[config.mk]
export PLATFORM = asap7
export DESIGN_NAME = toy_fetch_realign_buf
export DESIGN_NICKNAME = d
export VERILOG_FILES = /design/src/rtl/toy_fetch_realign_buf.sv
export SDC_FILE = /design/constraint.sdc
export NUM_CORES = 1
export LEC_CHECK = 0
export BUFFER_PORTS_ARGS = -buffer_cell BUFx2_ASAP7_75t_R
export CORE_UTILIZATION = 61
export CORNER = WC
export DETAILED_ROUTE_END_ITERATION = 8
export MAX_ROUTING_LAYER = M5
export PLACE_DENSITY = 0.8
export SYNTH_ARGS = -nofsm -noshare
export SYNTH_HDL_FRONTEND = slang
export SYNTH_SLANG_ARGS = --single-unit
[constraint.sdc]
# times in ps, capacitances in fF
create_clock -name clk -period 1880 [get_ports clk]
set_input_delay 188 -clock clk [delete_from_list [all_inputs] [get_ports clk]]
set_output_delay 188 -clock clk [all_outputs]
set_load 2 [all_outputs]
[src/rtl/toy_fetch_realign_buf.sv]
// -----------------------------------------------------------------------------
// toy_fetch_realign_buf
//
// Instruction realignment buffer. 32-bit memory words are stored in a circular
// word array. The read side walks the same array in half-word steps and
// presents one instruction per handshake:
//   - a 16-bit compressed instruction, zero-extended, or
//   - a full 32-bit instruction, which may straddle two word slots.
//
// The write pointer counts words and the read pointer counts half-words. Both
// carry one extra wrap bit, so the fill level is a plain modular subtraction.
//
// A redirect (clear) empties the buffer. When the redirect target is half-word
// aligned (PC[1]=1), the lower half of the first word after the flush is
// skipped by starting the read pointer at half 1.
// -----------------------------------------------------------------------------
module toy_fetch_realign_buf #(
    parameter  int DEPTH = 32,
    localparam int AW    = $clog2(DEPTH)
) (
    input  logic          clk,
    input  logic          rst_n,
    input  logic          clear,
    input  logic          clear_mis_align,
    input  logic          req_vld,
    output logic          req_rdy,
    input  logic [31:0]   req_pld,
    output logic          ack_vld,
    input  logic          ack_rdy,
    output logic [31:0]   ack_pld,
    output logic          ack_is_rvc,
    output logic [AW:0]   word_cnt
);

    // Sized constants keep every pointer operation at its own width.
    localparam logic [AW:0]   WPTR_ONE = (AW+1)'(1);
    localparam logic [AW:0]   FULL_CNT = (AW+1)'(DEPTH);
    localparam logic [AW+1:0] HALF_ONE = (AW+2)'(1);
    localparam logic [AW+1:0] HALF_TWO = (AW+2)'(2);

    // -------------------------------------------------------------------------
    // Helper functions
    // -------------------------------------------------------------------------

    // Select a half-word of a little-endian word: 0 -> bits[15:0], 1 -> [31:16].
    function automatic logic [15:0] half_of(input logic [31:0] word,
                                            input logic        sel);
        return sel ? word[31:16] : word[15:0];
    endfunction

    // A half-word starts a compressed instruction unless its low two bits are 11.
    function automatic logic is_compressed(input logic [15:0] half);
        return (half[1:0] != 2'b11);
    endfunction

    // -------------------------------------------------------------------------
    // State
    // -------------------------------------------------------------------------
    logic [31:0]   mem_q [DEPTH];

    logic [AW:0]   wptr_q, wptr_d;          // word units, one wrap bit
    logic [AW+1:0] rptr_q, rptr_d;          // half-word units, one wrap bit
    logic          pending_skip_q, pending_skip_d;

    // -------------------------------------------------------------------------
    // Derived occupancy
    // -------------------------------------------------------------------------
    logic [AW+1:0] half_avail;
    logic [AW:0]   words_held;

    // Both subtractions rely on natural wrap of the full pointer widths.
    always_comb begin
        words_held = wptr_q - rptr_q[AW+1:1];
        half_avail = {wptr_q, 1'b0} - rptr_q;
    end

    assign word_cnt = words_held;

    // -------------------------------------------------------------------------
    // Head decode
    // -------------------------------------------------------------------------
    logic [AW+1:0] rptr_nxt_half;
    logic [15:0]   head_h0;
    logic [15:0]   head_h1;
    logic          head_rvc;
    logic          head_vld;

    // Read the two half-words at the head; the second may sit in the next
    // slot, and its slot index wraps with the pointer.
    always_comb begin
        rptr_nxt_half = rptr_q + HALF_ONE;
        head_h0       = half_of(mem_q[rptr_q[AW:1]],        rptr_q[0]);
        head_h1       = half_of(mem_q[rptr_nxt_half[AW:1]], rptr_nxt_half[0]);
        head_rvc      = is_compressed(head_h0);
        head_vld      = (half_avail != '0) &&
                        (head_rvc || (half_avail >= HALF_TWO));
    end

    // Present the head instruction; payload is forced to zero while nothing is
    // valid so that unwritten storage never leaks onto the port.
    always_comb begin
        ack_vld    = head_vld;
        ack_is_rvc = head_vld && head_rvc;
        ack_pld    = '0;
        if (head_vld) begin
            ack_pld = head_rvc ? {16'h0000, head_h0} : {head_h1, head_h0};
        end
    end

    // -------------------------------------------------------------------------
    // Handshakes
    // -------------------------------------------------------------------------
    logic push;
    logic pop;

    // Ready comes only from registered state and clear, so a full buffer does
    // not accept a word even if a pop happens in the same cycle.
    always_comb begin
        req_rdy = (words_held != FULL_CNT) && !clear;
        push    = req_vld && req_rdy;
        pop     = head_vld && ack_rdy && !clear;
    end

    // -------------------------------------------------------------------------
    // Pointer next-state
    // -------------------------------------------------------------------------

    // Clear dominates; otherwise push and pop apply independently. The first
    // word after a misaligned redirect lands in slot 0 and the read pointer
    // jumps over its lower half.
    always_comb begin
        wptr_d         = wptr_q;
        rptr_d         = rptr_q;
        pending_skip_d = pending_skip_q;

        if (clear) begin
            wptr_d         = '0;
            rptr_d         = '0;
            pending_skip_d = clear_mis_align;
        end else begin
            if (push) begin
                wptr_d = wptr_q + WPTR_ONE;
            end
            if (pop) begin
                rptr_d = rptr_q + (head_rvc ? HALF_ONE : HALF_TWO);
            end
            if (push && pending_skip_q) begin
                rptr_d         = HALF_ONE;
                pending_skip_d = 1'b0;
            end
        end
    end

    // -------------------------------------------------------------------------
    // Registers
    // -------------------------------------------------------------------------

    // Control state: asynchronous active-low reset.
    always_ff @(posedge clk or negedge rst_n) begin
        if (!rst_n) begin
            wptr_q         <= '0;
            rptr_q         <= '0;
            pending_skip_q <= 1'b0;
        end else begin
            wptr_q         <= wptr_d;
            rptr_q         <= rptr_d;
            pending_skip_q <= pending_skip_d;
        end
    end

    // Word storage: written on an accepted push, never reset.
    always_ff @(posedge clk) begin
        if (push) begin
            mem_q[wptr_q[AW-1:0]] <= req_pld;
        end
    end

endmodule

==> impl_metrics.csv, run 1 <==
group,metric,value,unit
status,outcome,"finished clean",
synth,ys_async_sr_fraction,0.01349,
finish,final_layout_size_suffix_gt1_frac,0.3373,
pwr,irDropWorstVdd,0.002076,V
cts,cts_tree,"built",
pwr,seq_power_share,0.297,
cts,clockRootBuffer,"BUFx8",
worst_setup_path,worstSetupEndpointType,"output port",
worst_setup_path,cp.required,1692,ps
timing,hold_viol,0,
cts,hold_buffers,0,
cts,cts_resized,0,
pwr,leakage,11800,nW
finish,fin_util,0.6110,
global_route,grt_pass1_wl,35.37,mm
worst_setup_path,cp_data_arrival_time,1310,ps
cts,cts_made_buffers,58,
timing,timing.final.max_slew_violations,0,
synth,syn_inst,7641,
drt,postRouteAntennaNets,0,
floorplan,num_rows,142,
floorplan,die_h,40.59,um
synth,avgSynthCellArea,0.1189,um2
cts,clk_transition_reported_paths,27,ps
global_route,grt-ovfl-total,0,
worst_setup_path,slowest_delay,141,ps
cts,h-tree-depth,2,
synth,yosys_warnings,1,
pwr,switchingPower,0.7541,mW
drt,vias,69245,
synth,post-synth-top-count-cell,"NAND2x1",
floorplan,start_util,0.6145,
drt,drc,0,
synth,ys_seq_area_frac,0.3346,
worst_setup_path,cp_cell_sequence,"BUFx6f > BUFx5 > BUFx6f > NAND2x1 > OA211x2 > OA21x2 > AOI211x1 > AOI21x1 > AO32x1 > INVx2 > AND2x2 > AND3x1 > BUFx2",
cts,cts.sinks,1038,
drt,wl_m2,7.840,mm
finish,diodes,0,
synth,synth_area,908.3,um2
drt,wl_m4,4.033,mm
drt,dr.pass1.iters,5,
synth,synth-seq-cells,1038,
place,port_buffers,78,
synth,synth_flop_cell,"DFFHQNx1",
cts,clock_path_buffers,3,
global_route,grt_max_degree,100,
cts,clk_latency,164,ps
worst_setup_path,worstSetupPathType,"reg2out",
timing,finalCritPeriodShare,0.7968,
synth,ys_top_cells_by_area,"DFFHQNx1, NAND2x1, OA211x2",
global_route,grt_pass1_vias,58382,
floorplan,die-area,1647,um2
floorplan,core,1478,um2
worst_setup_path,cp-start-kind,"flop",
timing,rsz0062_at_grt,"no",
timing,clock_skew,19.47,ps
timing,setup_viol,0,
pwr,pwr-share-comb,0.511,
hold_path,hp-class,"in2async",
synth,synth_top_area_share,0.3287,
timing,relSlewSlack,0.1418,
global_route,track_usage,0.2242,
synth,ys_types,48,
synth,yosys.area.top_type,"DFFHQNx1",
drt,wl_m3,12.14,mm
pwr,p_clk_frac,0.191,
floorplan,fp.dieW,40.59,um
timing,tightestPinTransition,274.6,ps
run,maxCapViolations,0,
worst_setup_path,crit_path_top_delay_cell,"BUFx6f",
worst_setup_path,cp_max_fo,99,
finish,area.growth.synth_to_final,-0.5682,%
pwr,internal_power,1.353,mW
floorplan,io_pins,79,
pwr,powerDensity,2346,nW/um2
drt,vias_per_cell,9.176,
drt,postRouteWirelength,24.61,mm
timing,finalSetupTns,0,ps
timing,fmax,0.6676,GHz
pwr,p_sw_frac,0.3559,
worst_setup_path,crit_top_cell,"BUFx6f",
finish,nets,7183,
drt,wl_per_cell,3.261,um
synth,synth_commonest_cells,"NAND2x1, DFFHQNx1, OA21x2, OA211x2, BUFx2",
cts,postCtsSetupRepairBufs,0,
timing,period_needed,1498,ps
place,gp_congestion,0.6726,
place,dp_hpwl,13.65,mm
drt,drt_iter0_drc,1783,
==> routing by layer <==
metal / vias to the layer above / global-route usage / share of wire
M2: 37895 / 0.4068 / 0.32
M1: 24787 / - / -
M7: - / - / 0
M6: 0 / - / 0
M3: 6107 / 0.3653 / 0.49
M4: 456 / 0.03668 / 0.16
M5: 0 / 0.02589 / 0.024
==> final timing paths <==
path	start	to	slack (ps)	cells past startpoint
hold / removal	rst_n	pending_skip_q$_DFFE_PN0P_	38	1
hold reg to reg	mem_q[10][16]$_DFFE_PP_	mem_q[10][16]$_DFFE_PP_	83	1
setup / recovery	rptr_q[1]$_DFFE_PN0P_	ack_pld[19]	382	13
setup reg to reg	rptr_q[1]$_DFFE_PN0P_	mem_q[23][4]$_DFFE_PP_	684	12
max in group asynchronous	rst_n	rptr_q[0]$_DFFE_PN0P_	1797	1
min in group clk	clear_mis_align	pending_skip_q$_DFFE_PN0P_	58	2
==> state kept, by name (all words and copies together), names as in the netlist <==
signal          cells
wptr_q              6
pending_skip_q      1
mem_q            1024
rptr_q              7
==> cells by family (layout without fill, tap and decap cells) <==
| logic type | Yosys count | in the layout | synth area share |
|---|---|---|---|
| AO/OA/AOI/OAI | 2683 | 2683 | 0.3182 |
| XOR/XNOR | 26 | 26 | 0.004623 |
| adder cells (fa/ha/maj) | 5 | 5 | 0.0008828 |
| buffers and inverters | 1365 | 901 | 0.09563 |
| flip-flops | 1038 | 1038 | 0.3346 |
| other | 1 | 14 | 0.00004815 |
| AND/OR/NAND/NOR | 2523 | 2523 | 0.2460 |
==> cells in the final DEF, fill, tap and decap left out, types with 20 or more instances in the layout <==
cell type	Yosys	routed
OR2x2	58	58
OA211x2	941	941
AND3x1	113	113
AO21x1	434	434
BUFx3	139	28
NOR2x1	188	188
BUFx5	0	46
INVx1	586	583
AO221x1	38	38
DFFHQNx1	1024	1024
NAND3x1	28	28
BUFx16f	0	54
BUFx6f	21	20
OR3x1	236	236
AND2x2	124	124
OAI21x1	292	292
OA21x2	944	944
BUFx2	601	119
NAND2x1	1734	1734
OR4x1	37	37
==> layout make-up <==
class / count / area, um2
flip-flops and latches: 1038 / 303.9
clock buffers: 94 / 24.35
inverters: 593 / 26.39
repair buffers: 201 / 18.53
well taps: 356 / 10.38
tie cells: 14 / 0.6124
fillers: 7638 / 575.1
multi-input cells: 5237 / 517.5
clock inverters: 13 / 1.487
==> power by group through the flow <==
stage / clock [mW] / sequential (mW) / combinational (mW)
floorplan: 0 / 0.641 / 0.945
global placement: 0 / 0.646 / 1.06
detailed placement: 0 / 0.646 / 1.06
CTS: 0.403 / 0.629 / 1.06
global route: 0.418 / 0.632 / 1.11
finish: 0.406 / 0.630 / 1.08
==> worst max-delay path: cells and delay by family, from the launching register on <==
| family | cells | cell delay, ps |
|---|---|---|
| flip-flops | 1 | 96 |
| buffers and inverters | 5 | 488 |
| AO/OA/AOI/OAI | 5 | 218 |
| AND/OR/NAND/NOR | 3 | 223 |
==> metrics by stage <==
step / power, mW / worst slack, ps / area, um2 / hold WS, ps / instances
after floorplan: 1.586 / 982.2 / 908.9 / 77.94 / 7654
after global placement: 1.701 / 633.7 / 877.3 / 80.21 / 7439
after detailed placement: 1.707 / 619.5 / 877.3 / 81.33 / 7439
after CTS: 2.096 / 432.6 / 903.2 / 25.92 / 7546
after global routing: 2.163 / 363.0 / 903.2 / 28.17 / 7546
final: 2.119 / 382.0 / 903.2 / 37.92 / 7546
(Power assumes the default switching activity.)
==> run 2, diff against run 1 <==
--- a/config.mk
+++ b/config.mk
@@ -5,6 +5,7 @@
 export SDC_FILE = /design/constraint.sdc
 export NUM_CORES = 1
 export LEC_CHECK = 0
+export ABC_AREA = 1
 export BUFFER_PORTS_ARGS = -buffer_cell BUFx2_ASAP7_75t_R
 export CORE_UTILIZATION = 61
 export CORNER = WC
==> constraint.sdc (replaced) <==
# times in ps, capacitances in fF
create_clock -name clk -period 1460 [get_ports clk]
set_input_delay 146 -clock clk [delete_from_list [all_inputs] [get_ports clk]]
set_output_delay 146 -clock clk [all_outputs]
set_load 2 [all_outputs]
==> impl_metrics.csv, run 2 <==
group,metric,value,unit
status,outcome,"finished with violations",
status,violations,"max-slew violations",
cts,cts_tree,"built",
drt,drt_iter0_drc,1625,
synth,yosys_warnings,1,
cts,cts_resized,0,
drt,drc,0,
place,dp_hpwl,16.35,mm
floorplan,num_rows,146,
floorplan,start_util,0.6153,
synth,synth-seq-cells,1038,
floorplan,fp.dieW,41.70,um
timing,tightestPinTransition,322.6,ps
place,pre_cts_ws,322.7,ps
pwr,leakage,11950,nW
synth,synthAdderAreaFrac,0.0005612,
cts,clk_latency,167,ps
cts,h-tree-depth,2,
finish,nets,7469,
drt,dr.pass1.iters,6,
finish,final_area,955.4,um2
worst_setup_path,cp_data_arrival_time,1196,ps
finish,final_layout_size_suffix_gt1_frac,0.1898,
drt,postRouteWirelength,27.93,mm
synth,yosys.area.top_type,"DFFHQNx1",
drt,wl_per_cell,3.563,um
cts,clk_transition_reported_paths,27,ps
drt,vias_per_cell,9.411,
timing,hold_viol,0,
pwr,irDropWorstVdd,0.001906,V
pwr,p_total,2.747,mW
synth,ys_seq_area_frac,0.3161,
floorplan,core,1562,um2
global_route,grt_pass1_vias,62806,
synth,synth_comb_area_leader,"compound AO/OA/AOI/OAI gates",
timing,clock_skew,20.80,ps
worst_setup_path,cp.required,1314,ps
cts,cts_made_buffers,58,
pwr,p_sw_frac,0.4047,
pwr,pwr-share-comb,0.518,
worst_setup_path,r2r_setup_slack,363,ps
synth,syn_inst,7850,
worst_setup_path,regToRegStartpoint,"rptr_q[3]$_DFFE_PN0P_",
place,gp_congestion,0.6770,
cts,clockRootBuffer,"BUFx8",
synth,synth_area,961.3,um2
floorplan,die_h,41.70,um
place,placed_area,930.0,um2
timing,rsz0062_at_grt,"no",
finish,largest_reg_flops,1024,
finish,area.growth.synth_to_final,-0.6143,%
timing,period_needed,1341,ps
finish,layout_commonest_cell,"AO21x1",
pwr,internal_power,1.623,mW
global_route,grt_max_degree,102,
pwr,powerDensity,2875,nW/um2
global_route,grt-ovfl-total,0,
worst_setup_path,worstSetupEndpointType,"output port",
timing,timing.final.max_slew_violations,6,
synth,synth_compound_area_frac,0.3880,
synth,synth_flop_cell,"DFFHQNx1",
worst_setup_path,cp_max_fo,56,
pwr,p_clk_frac,0.190,
worst_setup_path,cp-start-kind,"flop",
cts,cts.sinks,1038,
synth,avgSynthCellArea,0.1225,um2
worst_setup_path,worstSetupPathType,"reg2out",
synth,ys_top_cells_by_area,"DFFHQNx1, OAI21x1, AO21x1",
finish,final_cell_mix,"AO21x1, OAI21x1, DFFHQNx1, NAND2x1, OA21x2",
global_route,grt_pass1_wl,39.67,mm
hold_path,hp-class,"in2async",
timing,fin_ws,118.5,ps
worst_setup_path,crit_start,"rptr_q[2]$_DFFE_PN0P_",
timing,fmax,0.7454,GHz
drt,postRouteAntennaNets,0,
synth,synth-simple-area-share,0.1945,
run,maxCapViolations,0,
global_route,track_usage,0.2424,
synth,ys_async_sr_fraction,0.01349,
timing,setup_viol,0,
place,port_buffers,78,
cts,clock_path_buffers,3,
timing,relSlewSlack,-0.008242,
synth,synth_top_area_share,0.3106,
floorplan,die-area,1739,um2
timing,finalCritPeriodShare,0.9188,
synth,synth_xor_xnor_area_share,0.002351,
finish,diodes,0,
drt,vias,73791,
synth,post-synth-top-count-cell,"AO21x1",
floorplan,io_pins,79,
timing,finalSetupTns,0,ps
pwr,switchingPower,1.112,mW
pwr,seq_power_share,0.292,
synth,ys_types,44,
synth,synth_commonest_cells,"AO21x1, OAI21x1, DFFHQNx1, NAND2x1, OA21x2",
run 2: cell count changes in the layout (fill, tap and decap cells not counted), moves of 78 or more:
cell,before,now
AND2x2,124,46
AO21x1,434,1219
AOI21x1,9,226
NAND2x1,1734,961
NAND2x2,0,294
NOR2x1,188,424
OA211x2,941,12
OA21x2,944,611
OAI21x1,292,1141
OR3x1,236,55
run 2: metrics by stage:
stage / hold WS [ps] / util / std cells
5_1_grt: 0.01654 / 0.6115 / 7841
6_report: 8.828 / 0.6115 / 7841
2_1_floorplan: 79.92 / - / 7863
3_5_place_dp: 83.73 / 0.5952 / 7734
4_1_cts: 0.9507 / 0.6115 / 7841
3_3_place_gp: 82.77 / 0.5952 / 7734
run 2: metal layers:
layer | up-vias | wire (um) | global-route usage
M4 | 699 | 5002 | 0.04616
M3 | 7233 | 13900 | 0.3987
M6 | 0 | 0 | -
M2 | 40318 | 8040 | 0.4187
M7 | - | 0 | -
M5 | 0 | 990 | 0.03966
M1 | 25541 | - | -
run 2: repair_timing:
| item | in CTS | in global routing |
|---|---|---|
| hold buffers | 1 | 0 |
| setup buffers | 0 | 0 |
| hold endpoints to repair | 14 | 0 |
run 2: kinds of logic after synthesis:
| family | count (synthesis) |
|---|---|
| AO/OA/AOI/OAI | 3510 |
| XOR/XNOR | 14 |
| adder cells (fa/ha/maj) | 3 |
| buffers and inverters | 1374 |
| flip-flops | 1038 |
| other | 1 |
| AND/OR/NAND/NOR | 1910 |
run 2: power by group through the flow:
stage	Combinational (mW)	Clock, mW	Sequential (mW)
global placement	1.38	0	0.823
detailed placement	1.39	0	0.824
finish	1.42	0.521	0.802
global route	1.46	0.536	0.804
floorplan	1.20	0	0.816
CTS	1.39	0.515	0.802
run 2: area by class of cell:
type                            instances  area, um2
Clock buffer                           99      24.80
Clock inverter                          7     0.5395
Fill cell                            8042      607.0
Inverter                              594      26.64
Multi-Input combinational cell       5437      562.8
Sequential cell                      1038      303.9
Tap cell                              366      10.67
Tie cell                               14     0.6124
Timing Repair Buffer                  286      25.47
run 2: worst paths after layout:
| kind | to | cells after the start |
|---|---|---|
| worst max-delay path | ack_pld[29] | 15 |
| worst min-delay path | wptr_q[3]$_DFFE_PN0P_ | 2 |
| worst max register to register | mem_q[24][31]$_DFFE_PP_ | 14 |
| worst min register to register | mem_q[20][14]$_DFFE_PP_ | 1 |
| max in group asynchronous | rptr_q[1]$_DFFE_PN0P_ | 2 |
| min in group clk | pending_skip_q$_DFFE_PN0P_ | 2 |
run 2: worst max-delay path, cell delays in order, from the launching register on:
cell and delay, ps:
DFFASRHQNx1 137, BUFx5 118, BUFx5 127, AOI21x1 47
OAI21x1 23, AOI21x1 26, NOR3x1 29, NAND2x1 30
NAND2x1 47, OAI21x1 30, NAND2x1 30, INVx1 54
NOR2x1 104, BUFx2 97, OA21x2 55, BUFx2 39
==> run 3, diff against run 2 <==
--- a/config.mk
+++ b/config.mk
@@ -7,11 +7,11 @@
 export LEC_CHECK = 0
 export ABC_AREA = 1
 export BUFFER_PORTS_ARGS = -buffer_cell BUFx2_ASAP7_75t_R
-export CORE_UTILIZATION = 61
+export CORE_UTILIZATION = 60
 export CORNER = WC
 export DETAILED_ROUTE_END_ITERATION = 8
 export MAX_ROUTING_LAYER = M5
-export PLACE_DENSITY = 0.8
+export PLACE_DENSITY = 0.79
 export SYNTH_ARGS = -nofsm -noshare
 export SYNTH_HDL_FRONTEND = slang
 export SYNTH_SLANG_ARGS = --single-unit
==> impl_metrics.csv, run 3 (synthesized netlist as in run 2, its figures left out) <==
group,metric,value,unit
timing,clock_skew,20.59,ps
cts,cts_made_buffers,59,
cts,cts_tree,"built",
timing,finalCritPeriodShare,0.9269,
finish,layout_commonest_cell,"AO21x1",
timing,rsz0062_at_grt,"no",
cts,clk_latency,165,ps
drt,dr.pass1.iters,5,
worst_setup_path,crit_path_top_delay_cell,"BUFx2",
place,gp_congestion,0.6803,
run,maxCapViolations,0,
floorplan,fp.dieW,42.03,um
cts,clk_transition_reported_paths,25,ps
place,dp_hpwl,16.67,mm
worst_setup_path,r2r_setup_slack,314,ps
place,placed_area,931.4,um2
drt,drc,0,
worst_setup_path,worstSetupPathType,"reg2out",
cts,h-tree-depth,2,
cts,cts.sinks,1038,
timing,whs,13.86,ps
drt,vias_per_cell,9.395,
pwr,leakage,11980,nW
worst_setup_path,crit_start,"rptr_q[1]$_DFFE_PN0P_",
worst_setup_path,rr_worst_depth,14,
hold_path,whs_path_depth,2,
worst_setup_path,regToRegStartpoint,"rptr_q[4]$_DFFE_PN0P_",
timing,setup_viol,0,
worst_setup_path,path_depth,13,
timing,fmax,0.7389,GHz
cts,clockRootBuffer,"BUFx8",
worst_setup_path,cp.required,1314,ps
drt,postRouteWirelength,27.82,mm
finish,final_layout_size_suffix_gt1_frac,0.1912,
timing,timing.final.max_slew_violations,0,
drt,postRouteAntennaNets,0,
floorplan,io_pins,79,
place,port_buffers,78,
timing,fin_ws,106.7,ps
global_route,grt-ovfl-total,0,
pwr,powerDensity,2865,nW/um2
timing,relSlewSlack,0.05274,
floorplan,die-area,1766,um2
finish,final_cell_mix,"AO21x1, OAI21x1, DFFHQNx1, NAND2x1, OA21x2",
finish,final_area,956.7,um2
floorplan,core,1586,um2
finish,largest_reg_flops,1024,
worst_setup_path,cp_top_family,"buffers and inverters",
worst_setup_path,slowest_delay,159,ps
pwr,irDropWorstVdd,0.001553,V
worst_setup_path,crit_end,"ack_pld[20]",
cts,clock_path_buffers,3,
finish,diodes,0,
timing,tightestPinTransition,303.1,ps
worst_setup_path,cp_max_fo,76,
drt,drt_iter0_drc,1431,
worst_setup_path,cp_cell_sequence,"BUFx3 > NOR2x1 > XOR2x2 > BUFx5 > BUFx2 > OA21x2 > AOI22x1 > AOI21x1 > OA21x2 > AOI211x1 > NOR2x1 > OA21x2 > BUFx2",
status,outcome,"finished clean",
pwr,p_total,2.741,mW
drt,vias,73804,
floorplan,die_h,42.03,um
timing,period_needed,1353,ps
worst_setup_path,reg2reg_to,"mem_q[22][27]$_DFFE_PP_",
global_route,grt_max_degree,95,
worst_setup_path,cp-start-kind,"flop",
floorplan,start_util,0.6061,
global_route,grt_pass1_wl,39.74,mm
place,pre_cts_ws,315.8,ps
timing,hold_viol,0,
finish,area.growth.synth_to_final,-0.4762,%
drt,wl_per_cell,3.541,um
finish,ff_latch_area,303.9,um2
worst_setup_path,cp_data_arrival_time,1207,ps
worst_setup_path,path_buf_inv,4,
floorplan,num_rows,147,
worst_setup_path,crit_top_cell,"OA21x2",
timing,finalSetupTns,0,ps
global_route,track_usage,0.2392,
finish,nets,7479,
finish,fill_cells,8336,
hold_path,hp-class,"in2reg",
global_route,grt_pass1_vias,63628,
worst_setup_path,worstSetupEndpointType,"output port",
finish,multiInputGateArea,562.8,um2
-- run 3: cell count changes in the layout (fill, tap and decap cells not counted), sizes merged --
cell / delta
CKINVDC: +1
INV: +3
BUF: +9
-- run 3: timing repair --
item,in CTS,in global routing
resized for setup,0,0
setup buffers,0,0
endpoints found under the hold margin,14,0
hold buffers,1,0
-- run 3: how the worst min path moves through the flow --
stage | start | end | slack, ps
6_report | clear_mis_align | pending_skip_q$_DFFE_PN0P_ | 14
5_1_grt | clear_mis_align | pending_skip_q$_DFFE_PN0P_ | 2
4_1_cts | rst_n | wptr_q[4]$_DFFE_PN0P_ | 5
3_5_place_dp | mem_q[12][12]$_DFFE_PP_ | mem_q[12][12]$_DFFE_PP_ | 84
3_3_place_gp | mem_q[16][28]$_DFFE_PP_ | mem_q[16][28]$_DFFE_PP_ | 83
2_1_floorplan | mem_q[30][17]$_DFFE_PP_ | mem_q[30][17]$_DFFE_PP_ | 80
-- run 3: metrics by stage --
step                  util  instances
finish              0.6032       7856
global route        0.6032       7856
CTS                 0.6032       7856
detailed placement  0.5872       7745
global placement    0.5872       7745
floorplan                -       7863
-- run 3: report_power, final --
part,total [mW],switching [mW],internal [mW],leakage (nW)
clock network,0.516,0.244,0.271,525
logic,1.42,0.824,0.591,8370
registers,0.802,0.0470,0.751,3080
-- run 3: cell type report --
class                           count  area share
Inverter                          594     0.02786
Tie cell                           14   0.0006400
Multi-Input combinational cell   5437      0.5882
Timing Repair Buffer              295     0.02798
Clock buffer                       99     0.02514
Sequential cell                  1038      0.3176
Clock inverter                     11    0.001295
Tap cell                          368     0.01122
-- run 3: layer usage --
metal,GRT usage,part of all wire,vias to the layer above,routed length (um)
M6,-,0,0,0
M5,0.03256,0.029,0,817
M7,-,0,-,0
M3,0.4047,0.51,6910,14190
M2,0.4145,0.30,40756,8324
M1,-,-,25563,-
M4,0.03582,0.16,575,4482
